## config.mk

```make
export PLATFORM = ihp-sg13g2
export DESIGN_NAME = ones_fill_serial_flat
export DESIGN_NICKNAME = d
export VERILOG_FILES = /design/src/rtl/ones_fill_if.sv /design/src/rtl/ones_fill_serial.sv /design/src/flat_wrapper.sv
export SDC_FILE = /design/constraint.sdc
export NUM_CORES = 1
export LEC_CHECK = 0
export ABC_AREA = 1
export BUFFER_PORTS_ARGS = -buffer_cell sg13g2_buf_2
export CAP_MARGIN = 0
export CORE_MARGIN = 20
export CORE_UTILIZATION = 54
export CTS_CLUSTER_DIAMETER = 120
export CTS_CLUSTER_SIZE = 5
export DETAILED_ROUTE_END_ITERATION = 8
export GPL_TIMING_DRIVEN = 0
export PLACE_DENSITY = 0.8
export SLEW_MARGIN = 10
export SYNTH_ARGS = -nofsm -noshare
export SYNTH_HDL_FRONTEND = slang
export SYNTH_SLANG_ARGS = --single-unit
export TNS_END_PERCENT = 10
```

## constraint.sdc

```tcl
create_clock -name clk -period 1.15 [get_ports clk]
set_input_delay 0.1725 -clock clk [delete_from_list [all_inputs] [get_ports clk]]
set_output_delay 0.1725 -clock clk [all_outputs]
set_load 0.02 [all_outputs]
```

## src/rtl/ones_fill_if.sv

```systemverilog
// ----------------------------------------------------------------------------
// ones_fill_if
//   Handshake bundle for ones_fill_serial: the request channel (count in) and
//   the serial bit channel (pattern out).
//
//   Parameter:
//     vecWidth   - pattern width; sets the width of in_count.
//   Signals:
//     in_valid   - request present                    (master -> slave)
//     in_ready   - slave idle, can accept a request    (slave  -> master)
//     in_count   - requested number of ones            (master -> slave)
//     ser_valid  - ser_bit is valid                    (slave  -> master)
//     ser_ready  - receiver accepts ser_bit            (master -> slave)
//     ser_bit    - current pattern bit, LSB first      (slave  -> master)
//     ser_last   - marks bit index vecWidth-1          (slave  -> master)
//   Modports:
//     master     - requester / serial receiver side
//     slave      - the ones_fill_serial block
// ----------------------------------------------------------------------------
interface ones_fill_if #(
    parameter int vecWidth = 16
);
    localparam int cntWidth = $clog2(vecWidth) + 1;

    logic                in_valid;
    logic                in_ready;
    logic [cntWidth-1:0] in_count;
    logic                ser_valid;
    logic                ser_ready;
    logic                ser_bit;
    logic                ser_last;

    modport master (
        output in_valid, in_count, ser_ready,
        input  in_ready, ser_valid, ser_bit, ser_last
    );

    modport slave (
        input  in_valid, in_count, ser_ready,
        output in_ready, ser_valid, ser_bit, ser_last
    );
endinterface

```

## src/rtl/ones_fill_serial.sv

```systemverilog
// ----------------------------------------------------------------------------
// ones_fill_serial
//   Accepts a ones count and emits a vecWidth-bit thermometer pattern (count
//   ones in the low positions, zeros above) serially, LSB first. When the
//   serial transfer completes, the same pattern is presented on out_vec
//   together with a one-cycle done pulse.
//
//   Parameter:
//     vecWidth - number of pattern bits (must be >= 2)
//   Ports:
//     clk      - clock, rising edge
//     rst_n    - asynchronous active-low reset
//     bus      - ones_fill_if.slave (request channel + serial bit channel)
//     out_vec  - last completed pattern
//     done     - one-cycle pulse when out_vec updates
//     err      - one-cycle pulse after an out-of-range request
//
//   Build option:
//     ONES_FILL_SAT_EN defined   : in_count > vecWidth is clamped to vecWidth
//                                  at acceptance; err is constant 0.
//     ONES_FILL_SAT_EN undefined : an out-of-range request is accepted, err
//                                  pulses once, and nothing else happens.
// ----------------------------------------------------------------------------
module ones_fill_serial #(
    parameter int vecWidth = 16
) (
    input  logic                clk,
    input  logic                rst_n,
    ones_fill_if.slave          bus,
    output logic [vecWidth-1:0] out_vec,
    output logic                done,
    output logic                err
);
    localparam int cntWidth = $clog2(vecWidth) + 1;
    localparam int idxWidth = $clog2(vecWidth);

    localparam logic [1:0] ST_IDLE  = 2'd0;
    localparam logic [1:0] ST_SHIFT = 2'd1;
    localparam logic [1:0] ST_DONE  = 2'd2;

    localparam logic [cntWidth-1:0] CNT_MAX  = cntWidth'(vecWidth);
    localparam logic [idxWidth-1:0] IDX_LAST = idxWidth'(vecWidth - 1);

    logic [1:0]          state;
    logic [idxWidth-1:0] idx;
    logic [cntWidth-1:0] cnt_q;
    logic                in_ready_q;
    logic                ser_valid_q;
    logic                ser_bit_q;
    logic                ser_last_q;
    logic [vecWidth-1:0] vec_q;
    logic                done_q;
    logic                err_q;

    logic [idxWidth-1:0] idx_nxt;
    logic [cntWidth-1:0] cnt_acc;
    logic                cnt_bad;

    function automatic logic [vecWidth-1:0] thermo(input logic [cntWidth-1:0] c);
        logic [vecWidth-1:0] v;
        for (int i = 0; i < vecWidth; i++) begin
            v[i] = (cntWidth'(i) < c);
        end
        return v;
    endfunction

    // Count as it will be captured at acceptance, plus the out-of-range flag.
    always_comb begin
        // NOTE: every signal gets a default before any branch so no latch is inferred.
        idx_nxt = idx + idxWidth'(1);
        cnt_acc = bus.in_count;
        cnt_bad = 1'b0;
        if (bus.in_count > CNT_MAX) begin
`ifdef ONES_FILL_SAT_EN
            cnt_acc = CNT_MAX;
`else
            cnt_bad = 1'b1;
`endif
        end
    end

    // NOTE: state is updated with non-blocking assignments so every register samples pre-edge values.
    always_ff @(posedge clk or negedge rst_n) begin
        if (!rst_n) begin
            state       <= ST_IDLE;
            idx         <= '0;
            cnt_q       <= '0;
            in_ready_q  <= 1'b0;
            ser_valid_q <= 1'b0;
            ser_bit_q   <= 1'b0;
            ser_last_q  <= 1'b0;
            // NOTE: out_vec is a visible output, so it is reset along with the control state.
            vec_q       <= '0;
            done_q      <= 1'b0;
            err_q       <= 1'b0;
        end else begin
            done_q <= 1'b0;
            err_q  <= 1'b0;
            case (state)
                ST_IDLE: begin
                    in_ready_q <= 1'b1;
                    if (bus.in_valid && in_ready_q) begin
                        if (cnt_bad) begin
                            // Handshake completes but nothing is generated.
                            err_q <= 1'b1;
                        end else begin
                            cnt_q       <= cnt_acc;
                            idx         <= '0;
                            state       <= ST_SHIFT;
                            in_ready_q  <= 1'b0;
                            ser_valid_q <= 1'b1;
                            ser_bit_q   <= (cnt_acc != '0);
                            ser_last_q  <= 1'b0;  // vecWidth >= 2
                        end
                    end
                end
                ST_SHIFT: begin
                    // Without ser_ready the index and presented bit simply hold.
                    if (ser_ready_ok()) begin
                        if (idx == IDX_LAST) begin
                            // done/out_vec become visible during the DONE cycle.
                            state       <= ST_DONE;
                            idx         <= '0;
                            ser_valid_q <= 1'b0;
                            ser_bit_q   <= 1'b0;
                            ser_last_q  <= 1'b0;
                            vec_q       <= thermo(cnt_q);
                            done_q      <= 1'b1;
                        end else begin
                            idx        <= idx_nxt;
                            ser_bit_q  <= ({1'b0, idx_nxt} < cnt_q);
                            ser_last_q <= (idx_nxt == IDX_LAST);
                        end
                    end
                end
                ST_DONE: begin
                    state      <= ST_IDLE;
                    in_ready_q <= 1'b1;
                end
                default: begin
                    state <= ST_IDLE;
                end
            endcase
        end
    end

    function automatic logic ser_ready_ok();
        return ser_valid_q && bus.ser_ready;
    endfunction

    assign bus.in_ready  = in_ready_q;
    assign bus.ser_valid = ser_valid_q;
    assign bus.ser_bit   = ser_bit_q;
    assign bus.ser_last  = ser_last_q;
    assign out_vec       = vec_q;
    assign done          = done_q;
    assign err           = err_q;
endmodule

```

## src/flat_wrapper.sv

```systemverilog
// flat-port wrapper written by rule: the top's interface ports become plain ports
module ones_fill_serial_flat 
#(
    parameter int vecWidth = 16
)
  (clk, rst_n, out_vec, done, err, bus_in_valid, bus_in_count, bus_ser_ready, bus_in_ready, bus_ser_valid, bus_ser_bit, bus_ser_last);
  ones_fill_if #(.vecWidth(vecWidth)) bus_i ();
  input  logic clk;
  input  logic rst_n;
  output logic [vecWidth-1:0] out_vec;
  output logic done;
  output logic err;
  input wire logic [$bits(bus_i.in_valid)-1:0] bus_in_valid;
  input wire logic [$bits(bus_i.in_count)-1:0] bus_in_count;
  input wire logic [$bits(bus_i.ser_ready)-1:0] bus_ser_ready;
  output wire logic [$bits(bus_i.in_ready)-1:0] bus_in_ready;
  output wire logic [$bits(bus_i.ser_valid)-1:0] bus_ser_valid;
  output wire logic [$bits(bus_i.ser_bit)-1:0] bus_ser_bit;
  output wire logic [$bits(bus_i.ser_last)-1:0] bus_ser_last;
  assign bus_i.in_valid = bus_in_valid;
  assign bus_i.in_count = bus_in_count;
  assign bus_i.ser_ready = bus_ser_ready;
  assign bus_in_ready = bus_i.in_ready;
  assign bus_ser_valid = bus_i.ser_valid;
  assign bus_ser_bit = bus_i.ser_bit;
  assign bus_ser_last = bus_i.ser_last;
  ones_fill_serial #(.vecWidth(vecWidth)) u_core (.clk(clk), .rst_n(rst_n), .bus(bus_i), .out_vec(out_vec), .done(done), .err(err));
endmodule
```

# Word-level counts from Yosys, hierarchy flattened

Cells that the tools add are included.

Add/sub/neg operators: 1
Multiply operators: 0
Order comparisons: 18
Bitwise operators: 1
Equality and inequality tests: 8
Reductions and logical operators: 11
Divide/modulo/power cells: 0
Mux-type cells: 34
Shift operators: 0

Operators with widths:

| cell                  | number |
|---|---|
| $lt A4 B5 Y1 const A  | 8 |
| $lt A3 B5 Y1 const A  | 4 |
| $mux W1               | 20 |
| $mux W4               | 4 |
| $lt A1 B5 Y1 const A  | 2 |
| $lt A2 B5 Y1 const A  | 2 |
| $eq A4 B4 Y1 const B  | 2 |
| $mux W2               | 4 |
| $pmux W1 S2           | 4 |
| $pmux W4 S2           | 1 |
| $reduce_and A4 Y1     | 2 |
| $ne A2 B1 Y1 const B  | 3 |
| $reduce_and A3 Y1     | 2 |
| $gt A5 B5 Y1 const B  | 1 |
| $lt A4 B5 Y1          | 1 |
| $reduce_and A5 Y1     | 1 |
| $reduce_bool A5 Y1    | 1 |
| $add A4 B1 Y4 const B | 1 |
| $pmux W2 S2           | 1 |
| $reduce_bool A2 Y1    | 2 |
| $eq A2 B1 Y1 const B  | 1 |
| $eq A2 B2 Y1 const B  | 1 |
| $logic_and A1 B1 Y1   | 2 |
| $logic_not A2 Y1      | 1 |
| other kinds (2)       | 2 |

Latch bits: 0
Register bits: 33
Memory bits (writable): 0
Logic and storage cells: 83
Bits in read-only memories: 0
Memories kept: 0

# Depth between registers and ports, before layout

Gate-level depths: netlist of run 1.

Depth after elaboration: 5
Mapped depth: 8
Gate-level depth less buffers: 8

# Worst setup path after synthesis of run 1

OpenSTA, ideal clock, no wires.

Kind: reg-to-reg
From: register u_core.idx[1]
To: register u_core.vec_q[6], in the netlist u_core.out_vec[6]
Setup slack: 187 ps
Arrival time: 835 ps
Stages on the path, launching flop included: 9
Library setup time: 128 ps
Path buffers: 1
Cell sequence: dfrbpq_1 nand2_2 nor2_2 nand2_2 nand2b_2 buf_4 nor2_2 o21ai_1 o21ai_1

Cells in the longest elaborated chain, start to end: 2

RTL lines:

| element                     | RTL line                | RTL |
|---|---|---|
| start: declaration          | ones_fill_serial.sv:45  | `logic [idxWidth-1:0] idx;` |
| start signal: assignment    | ones_fill_serial.sv:130 | `idx <= idx_nxt;` |
| $eq A4 B4 Y1                | ones_fill_serial.sv:120 | `if (idx == IDX_LAST) begin` |
| $reduce_and A3 Y1 (no line) | --                      |  |
| end signal: assignment      | ones_fill_serial.sv:127 | `vec_q <= thermo(cnt_q);` |
| end: declaration            | ones_fill_serial.sv:51  | `logic [vecWidth-1:0] vec_q;` |

Every way passes these cells.
A chain may end at the register's enable or synchronous reset.

# Worst setup path after layout of run 1

From: register u_core.idx[0]
To: register u_core.vec_q[8], in the netlist u_core.out_vec[8]

Same word-level chain as after synthesis.

==> impl_metrics.ini, run 1 <==
[timing]
slew_headroom_pct = 91.0
fin_worst_skew_ns = 0.0104
finalSetupViolCount = 0
tightestPinTransition_ns = 0.226
fin_ws_ns = 0.0582
grt_setup_unrepaired = true
drv_fanout = 0
finalHoldViolations = 0
finalCritPeriodShare_pct = 94.9
layout_min_cycle_time_ns = 1.09
slew_viol_final = 0
fmax_ghz = 0.916

[critical_path]
crit_path_start_kind = flop
path_max_fanout = 8
r2r_cells = 9
critPathKind = flop to flop
r2r_setup_slack_ns = 0.06
reg2reg_to = u_core.out_vec[8]$_DFFE_PN0P_
worstPathArrival_ns = 1.18
startpoint = u_core.idx[0]$_DFFE_PN0P_
worst_ep_required_time_ns = 1.24
worstSetupEndpoint = u_core.out_vec[8]$_DFFE_PN0P_
cp-end-kind = flop
timing.rr.start = u_core.idx[0]$_DFFE_PN0P_

[routing]
drc = 0
first_iter_violations = 145
wl_per_cell_um = 22.5
vias = 1371
via_per_inst = 5.81
ant_nets = 0
wirelength_um = 5310
drtPass1Iterations = 4

[logic_synthesis]
synth_warnings = 1
yosys.area.top_type = dfrbpq_1
netlist_area_um2 = 2770
synth_most_common_cell = dfrbpq_1
ys.flop_type = dfrbpq_1
seq_area_frac_synth_pct = 58.4
synth_common_cells = dfrbpq_1 (33), nand2_1 (30), inv_1 (26)
synth.distinct_cells = 23
synth_top_cell_area_share_pct = 58.4
post_synth.cell_area_avg_um2 = 16.4
ys_seq_elements = 33
synth_nets = 178
synthTopCellsByArea = dfrbpq_1 (58%), o21ai_1 (8.2%), nand2_1 (7.9%)
syn_inst = 169

[global_route]
antenna_found_initial = 0
grt_usage_pct = 6.20
grt_pass1_vias = 1302
grt_overflow = 0
grt_max_degree = 9
grt_pass1_wl_um = 8250

[layout]
final_cell_count_no_fill = 236
area_growth_pct = 23.3
drive_gt1_share_pct = 27.1
nets = 240
design_area_um2 = 3410
post-route-util_pct = 70.6
diodes = 0

[floorplanning]
taps = 0
die-height_um = 112
rows = 18
dieWidth_um = 112
die_area_um2 = 12500
core_um2 = 4830
io-pin-count = 31
start_util_pct = 57.2

[placement]
hpwlAfterDp_um = 3920
place.gp.congestion = 0.485
portBuffers = 30
dp_slack_ns = -0.219
place_inst = 208
dpl_cell_area_um2 = 3100

[cts]
cts_tree = done
cts_buffers = 9
htree_levels = 3
clockRootBuffer = buf_4
clk_pin_slew_ns = 0.04
hold_buffers = 0
clock_latency_ns = 0.23
cts_buffer_depth = 2
clock-sinks = 33

[power]
finalPower_w = 0.00295
max-vdd-ir-drop_mv = 6.66
power.density_nw_per_um2 = 866
leakagePower_nw = 107

[worst_hold_path]
hp-class = input port to async pin

[outcome]
outcome = finished clean

[job]
cap_violations = 0
-- worst min-delay path by stage --
stage	slack, ns	end	cells after the start
global route	0.10	u_core.idx[3]$_DFFE_PN0P_	1
global placement	0.28	u_core.out_vec[9]$_DFFE_PN0P_	2
detailed placement	0.28	u_core.out_vec[6]$_DFFE_PN0P_	2
finish	0.12	u_core.idx[3]$_DFFE_PN0P_	1
CTS	0.11	u_core.idx[3]$_DFFE_PN0P_	1
floorplan	0.27	u_core.bus.in_ready$_DFFE_PN0P_	0
-- layout make-up --
class	count	area [um2]
fillers	235	1420
plain buffers	3	38.1
repair buffers	51	450
clock buffers	9	131
flip-flops and latches	33	1620
inverters	27	151
clock inverters	7	38.1
multi-input cells	106	982
-- kinds of logic (layout without fill, tap and decap cells) --
group	Yosys count	in the layout	share of synthesized area (%)
AND/OR/NAND/NOR	65	65	19.8
AO/OA/AOI/OAI	37	37	12.7
XOR/XNOR	2	2	1.05
multiplexers	2	2	1.31
buffers and inverters	30	97	6.75
flip-flops	33	33	58.4
-- cells in the final DEF, fill, tap and decap left out, types with 2 or more instances in the layout --
cell type | synthesis | routed
a21oi_1 | 7 | 7
nand4_1 | 2 | 2
nand2b_1 | 2 | 2
a22oi_1 | 2 | 2
nand2_2 | 5 | 6
nor3_1 | 3 | 2
nand2_1 | 30 | 29
o21ai_1 | 25 | 25
nand3_1 | 6 | 6
nor2_1 | 11 | 9
buf_1 | 0 | 18
a21o_1 | 3 | 3
buf_2 | 1 | 32
buf_4 | 2 | 12
inv_1 | 26 | 32
nor2_2 | 2 | 4
nor3_2 | 1 | 2
inv_2 | 1 | 2
mux2_1 | 2 | 2
dfrbpq_2 | 0 | 4
dfrbpq_1 | 33 | 29
xnor2_1 | 2 | 2
-- power breakdown --
group / switching [W] / internal, W
Clock: 0.000292 / 0.000305
Sequential: 0.0000782 / 0.00176
Combinational: 0.000302 / 0.000213
-- repair_timing --
action                     4_1_cts  5_1_grt
setup endpoints to repair       14       22
hold endpoints to repair         0        0
resized for setup                9        6
setup buffers                    2       10
pin swaps                        0        3
-- critical path: stages, from the launching register on --
cell      delay, ns
dfrbpq_2       0.20
nand2_2        0.07
nor2_2         0.07
nand2_2        0.07
nand2b_2       0.12
buf_4          0.09
buf_8          0.08
buf_4          0.08
buf_4          0.09
a22oi_1        0.09
-- registers in the layout, summed over array words and instances, names as in the netlist, 2 cells and up --
signal and count:
u_core.out_vec 16, u_core.cnt_q 5, u_core.idx 4, u_core.state 2
-- per-stage QoR --
step | hold WS, ns | TNS, ns
final | 0.123 | 0
after global routing | 0.102 | -0.0364
after CTS | 0.115 | 0
after detailed placement | 0.283 | -1.55
after global placement | 0.277 | 0
after floorplan | 0.270 | 0
-- layer usage --
layer / vias up / part of all wire (%) / GRT usage, % / wire length (um)
Metal1: 705 / - / - / -
Metal2: 615 / 57 / 17.2 / 3020
Metal3: 51 / 39 / 8.76 / 2070
Metal4: 0 / 4.1 / 0 / 218
Metal5: - / 0 / 0 / 0
Note: power is estimated with default switching activity, not from simulation.
==> inputs of run 2 (changes only) <==
Settings changed: GPL_TIMING_DRIVEN 0 to default.
==> run 2 against run 1 <==
Total power decreased by 2.5%. Setup slack improved by 0.018 ns. Die area unchanged. Maximum frequency increased by 1.7%. Count of clock-buffer cells in the layout unchanged. Critical path type unchanged. Critical endpoint is now u_core.out_vec[3]$_DFFE_PN0P_.
==> impl_metrics.ini, run 2 (same netlist as run 1, synthesis figures left out) <==
[outcome]
outcome = finished clean

[layout]
area_growth_pct = 19.9
design_area_um2 = 3320
post-route-util_pct = 68.7
nets = 235
largest_register_ffs = 16
final_common_cell = inv_1
drive_gt1_share_pct = 22.5
nFillCells = 253
final_cell_count_no_fill = 231
diodes = 0
final_cell_mix = inv_1 (33), dfrbpq_1 (32), buf_2 (31), nand2_1 (30), o21ai_1 (25)

[cts]
cts_buffer_depth = 2
post-cts-setup-buffers = 0
cts_buffers = 9
cts-resized-gates = 0
htree_levels = 3
clk_pin_slew_ns = 0.04
hold_buffers = 0
clockRootBuffer = buf_4
clock-sinks = 33
cts_tree = done
clock_latency_ns = 0.22

[routing]
ant_nets = 0
first_iter_violations = 58
drc = 0
wirelength_um = 4800
vias = 1246
drtPass1Iterations = 4
via_per_inst = 5.39
wl_per_cell_um = 20.8

[floorplanning]
dieWidth_um = 112
rows = 18
die_area_um2 = 12500
taps = 0
start_util_pct = 57.2
core_um2 = 4830
io-pin-count = 31
die-height_um = 112

[global_route]
grt.busiest_layer = Metal2
grt_overflow = 0
metal2_usage_pct = 16.1
antenna_found_initial = 0
grt_usage_pct = 5.91
grt_pass1_wl_um = 7860
grt_max_degree = 9
metal3_usage_pct = 8.58
grt_pass1_vias = 1282
grt_util_metal4_pct = 0

[critical_path]
crit_path_start_kind = flop
critPathKind = flop to flop
cp-end-kind = flop
critPathBufInv = 3
path_max_fanout = 6
crit_chain = inv_1 > nor2_2 > nand2_2 > nand2b_2 > buf_2 > buf_1 > a21o_1
cpMaxStageDelayCell = dfrbpq_1
cp_top_family = buffers and inverters
worst_ep_required_time_ns = 1.25
worstPathArrival_ns = 1.18
cp_slowest_stage_delay_ns = 0.23

[placement]
place.gp.congestion = 0.489
portBuffers = 30
dpl_cell_area_um2 = 3150
place_inst = 215
hpwlAfterDp_um = 3860

[timing]
fmax_ghz = 0.932
grt_setup_unrepaired = true
finalHoldViolations = 0
finalCritPeriodShare_pct = 93.3
tightestPinTransition_ns = 0.221
slew_headroom_pct = 91.2
finalSetupViolCount = 0
slew_viol_final = 0
drv_fanout = 0
layout_min_cycle_time_ns = 1.07
fin_worst_skew_ns = 0.00277

[job]
cap_violations = 0

[power]
max-vdd-ir-drop_mv = 6.26
power.density_nw_per_um2 = 868
leakagePower_nw = 110

[worst_hold_path]
hp-class = input port to flop
==> run 2: changes by cell type in the layout (fill, tap and decap cells not counted), moves of 2 or more <==
| cell | change |
|---|---|
| buf_4 | -2 |
| dfrbpq_1 | +3 |
| dfrbpq_2 | -3 |
| nor2_1 | +2 |
| nor2_2 | -2 |
==> run 2: worst paths after layout <==
path,depth (start not counted),slack (ns),to,start
worst max-delay path,7,0.08,u_core.out_vec[3]$_DFFE_PN0P_,u_core.idx[2]$_DFFE_PN0P_
worst min-delay path,3,0.15,u_core.cnt_q[2]$_DFFE_PN0P_,bus_in_count[2]
worst max register to register,7,0.08,u_core.out_vec[3]$_DFFE_PN0P_,u_core.idx[2]$_DFFE_PN0P_
worst min register to register,2,0.29,u_core.out_vec[4]$_DFFE_PN0P_,u_core.out_vec[4]$_DFFE_PN0P_
max in group asynchronous,2,0.67,u_core.out_vec[15]$_DFFE_PN0P_,rst_n
min in group asynchronous,1,0.19,u_core.idx[3]$_DFFE_PN0P_,rst_n
==> run 2: layout make-up <==
type                            instances  area (um2)  area share [%]
Clock buffer                            9         131            3.94
Clock inverter                          7        38.1            1.15
Inverter                               27         149            4.48
Multi-Input combinational cell        106         963            29.0
Sequential cell                        33        1620            48.8
Timing Repair Buffer                   49         419            12.6
==> run 2: power breakdown <==
group          internal (W)  switching [W]
registers           0.00176      0.0000798
clock network      0.000304       0.000264
logic              0.000196       0.000278
==> run 2: metrics by stage <==
stage / TNS (ns) / total power (W) / hold slack [ns] / worst slack [ns]
2_1_floorplan: 0 / 0.00214 / 0.270 / 0.187
3_3_place_gp: 0 / 0.00231 / 0.280 / 0.127
3_5_place_dp: 0 / 0.00233 / 0.281 / 0.0792
5_1_grt: -0.0204 / 0.00302 / 0.131 / -0.0110
6_report: 0 / 0.00288 / 0.146 / 0.0766
4_1_cts: 0 / 0.00290 / 0.135 / 0.0652
==> run 2: layer usage <==
metal | wire (um) | share of wire (%)
Metal3 | 1960 | 41
Metal2 | 2700 | 56
Metal5 | 0 | 0
Metal4 | 133 | 2.8
==> run 2: tightest hold or removal path: stages <==
cell and delay [ns]:
buf_2 0.06, inv_1 0.04, o21ai_1 0.06
==> inputs of run 3 (changes only) <==
Settings changed: SKIP_CTS_REPAIR_TIMING from default to 1.
Clock period 1.15 ns to 1.1 ns, I/O delays scaled along.
==> run 3 against run 2 <==
Critical path depth is 1 lower. Utilization is essentially flat. Cell area is essentially flat. Sequential share of layout area hardly changed. Count of clock-buffer cells in the layout unchanged. Largest power group unchanged. Worst hold slack worse by 0.010 ns. Cell count fell by 0.43%. Via count up 0.80%. Clock skew grew 0.0016 ns. Die area unchanged.
==> impl_metrics.ini, run 3 (same netlist as run 1, synthesis figures left out) <==
[layout]
final_cell_mix = inv_1 (33), buf_2 (32), dfrbpq_1 (32), nand2_1 (30), o21ai_1 (25)
drive_gt1_share_pct = 23.5
largest_register_ffs = 16
nFillCells = 245
multi_input_area_um2 = 971
area_growth_pct = 20.0
final_cell_count_no_fill = 230
regArea_um2 = 1620
diodes = 0
nets = 234
post-route-util_pct = 68.7
final_common_cell = inv_1

[critical_path]
path_max_fanout = 6
critPathKind = flop to flop
worst_ep_required_time_ns = 1.19
crit_chain = nand2_1 > nor3_2 > nand2b_2 > nor2_1 > o21ai_1 > o21ai_1
cp_slowest_stage_delay_ns = 0.21
cp-end-kind = flop
cp_top_family = simple AND/OR/NAND/NOR gates
critPathBufInv = 0
cpMaxStageDelayCell = dfrbpq_1
crit_path_start_kind = flop
worstPathArrival_ns = 1.12
crit_top_cell = o21ai_1

[timing]
slew_headroom_pct = 91.2
drv_fanout = 0
grt_setup_unrepaired = true
tightestPinTransition_ns = 0.219
fmax_ghz = 0.966
layout_min_cycle_time_ns = 1.04
finalCritPeriodShare_pct = 94.2
slew_viol_final = 0
fin_worst_skew_ns = 0.00441
finalHoldViolations = 0
finalSetupViolCount = 0

[placement]
place_inst = 214
portBuffers = 30
hpwlAfterDp_um = 3780
place.gp.congestion = 0.487

[floorplanning]
taps = 0
core_um2 = 4830
rows = 18
dieWidth_um = 112
die-height_um = 112
start_util_pct = 57.2
die_area_um2 = 12500
io-pin-count = 31

[global_route]
grt_pass1_wl_um = 7700
grt_max_degree = 9
grt_pass1_vias = 1284
grt_overflow = 0
antenna_found_initial = 0
grt_usage_pct = 5.75

[power]
power.density_nw_per_um2 = 913
leakagePower_nw = 111
finalPower_w = 0.00303
max-vdd-ir-drop_mv = 5.88

[cts]
clockRootBuffer = buf_4
cts_tree = done
clock_latency_ns = 0.22
clk_pin_slew_ns = 0.04
cts_buffers = 9
cts_buffer_depth = 2
htree_levels = 3
clock-sinks = 33

[routing]
wl_per_cell_um = 21.0
wirelength_um = 4830
via_per_inst = 5.46
ant_nets = 0
drtPass1Iterations = 4
route.metal4.wl_um = 45
metal3WireLength_um = 1970
drc = 0
wl_metal2_um = 2810
vias = 1256
first_iter_violations = 75
top_layer = Metal4

[worst_hold_path]
hp-class = input port to flop

[job]
cap_violations = 0

[outcome]
outcome = finished clean
## run 3: changes by cell type in the layout (fill, tap and decap cells not counted)
cell,before,now
buf_2,31,32
buf_1,17,15
nor3_2,1,2
nor3_1,3,2
## run 3: final cells by class
type,instances,share of cell area [%]
Sequential cell,33,48.7
Inverter,27,4.48
Clock inverter,7,1.15
Clock buffer,9,3.93
Multi-Input combinational cell,106,29.2
Timing Repair Buffer,48,12.5
## run 3: per-stage QoR
step	cell area [um2]	setup WS, ns	setup TNS (ns)	hold slack [ns]
after floorplan	2770	0.137	0	0.262
after global placement	3140	0.0871	0	0.280
final	3320	0.0643	0	0.136
after global routing	3320	-0.00538	-0.00567	0.132
after detailed placement	3140	0.0584	0	0.285
after CTS	3310	0.0404	0	0.130
## run 3: path summary, 6_finish.rpt
| check | to | slack [ns] | depth (start not counted) | start |
|---|---|---|---|---|
| hold reg to reg | u_core.out_vec[7]$_DFFE_PN0P_ | 0.29 | 2 | u_core.out_vec[7]$_DFFE_PN0P_ |
| setup reg to reg | u_core.out_vec[14]$_DFFE_PN0P_ | 0.06 | 6 | u_core.state[0]$_DFFE_PN0P_ |
| min in group asynchronous | u_core.out_vec[5]$_DFFE_PN0P_ | 0.19 | 1 | rst_n |
| max in group asynchronous | u_core.out_vec[15]$_DFFE_PN0P_ | 0.62 | 2 | rst_n |
| setup / recovery | u_core.out_vec[14]$_DFFE_PN0P_ | 0.06 | 6 | u_core.state[0]$_DFFE_PN0P_ |
| hold / removal | u_core.cnt_q[3]$_DFFE_PN0P_ | 0.14 | 3 | bus_in_count[3] |
## run 3: worst min-delay path, delay by kind of cell
| family | cells | cell delay (ns) |
|---|---|---|
| buffers and inverters | 2 | 0.10 |
| AOI/OAI and AO/OA | 1 | 0.06 |
## run 3: metal layers
metal / global-route usage (%) / up-vias
Metal1: - / 692
Metal2: 15.5 / 551
Metal3: 8.44 / 13
Metal4: 0 / 0
Metal5: 0 / -
## run 3: where the power goes
part	switching [W]	internal, W	total, W
Clock	0.000285	0.000318	0.000603
Sequential	0.0000759	0.00184	0.00191
Combinational	0.000300	0.000213	0.000514
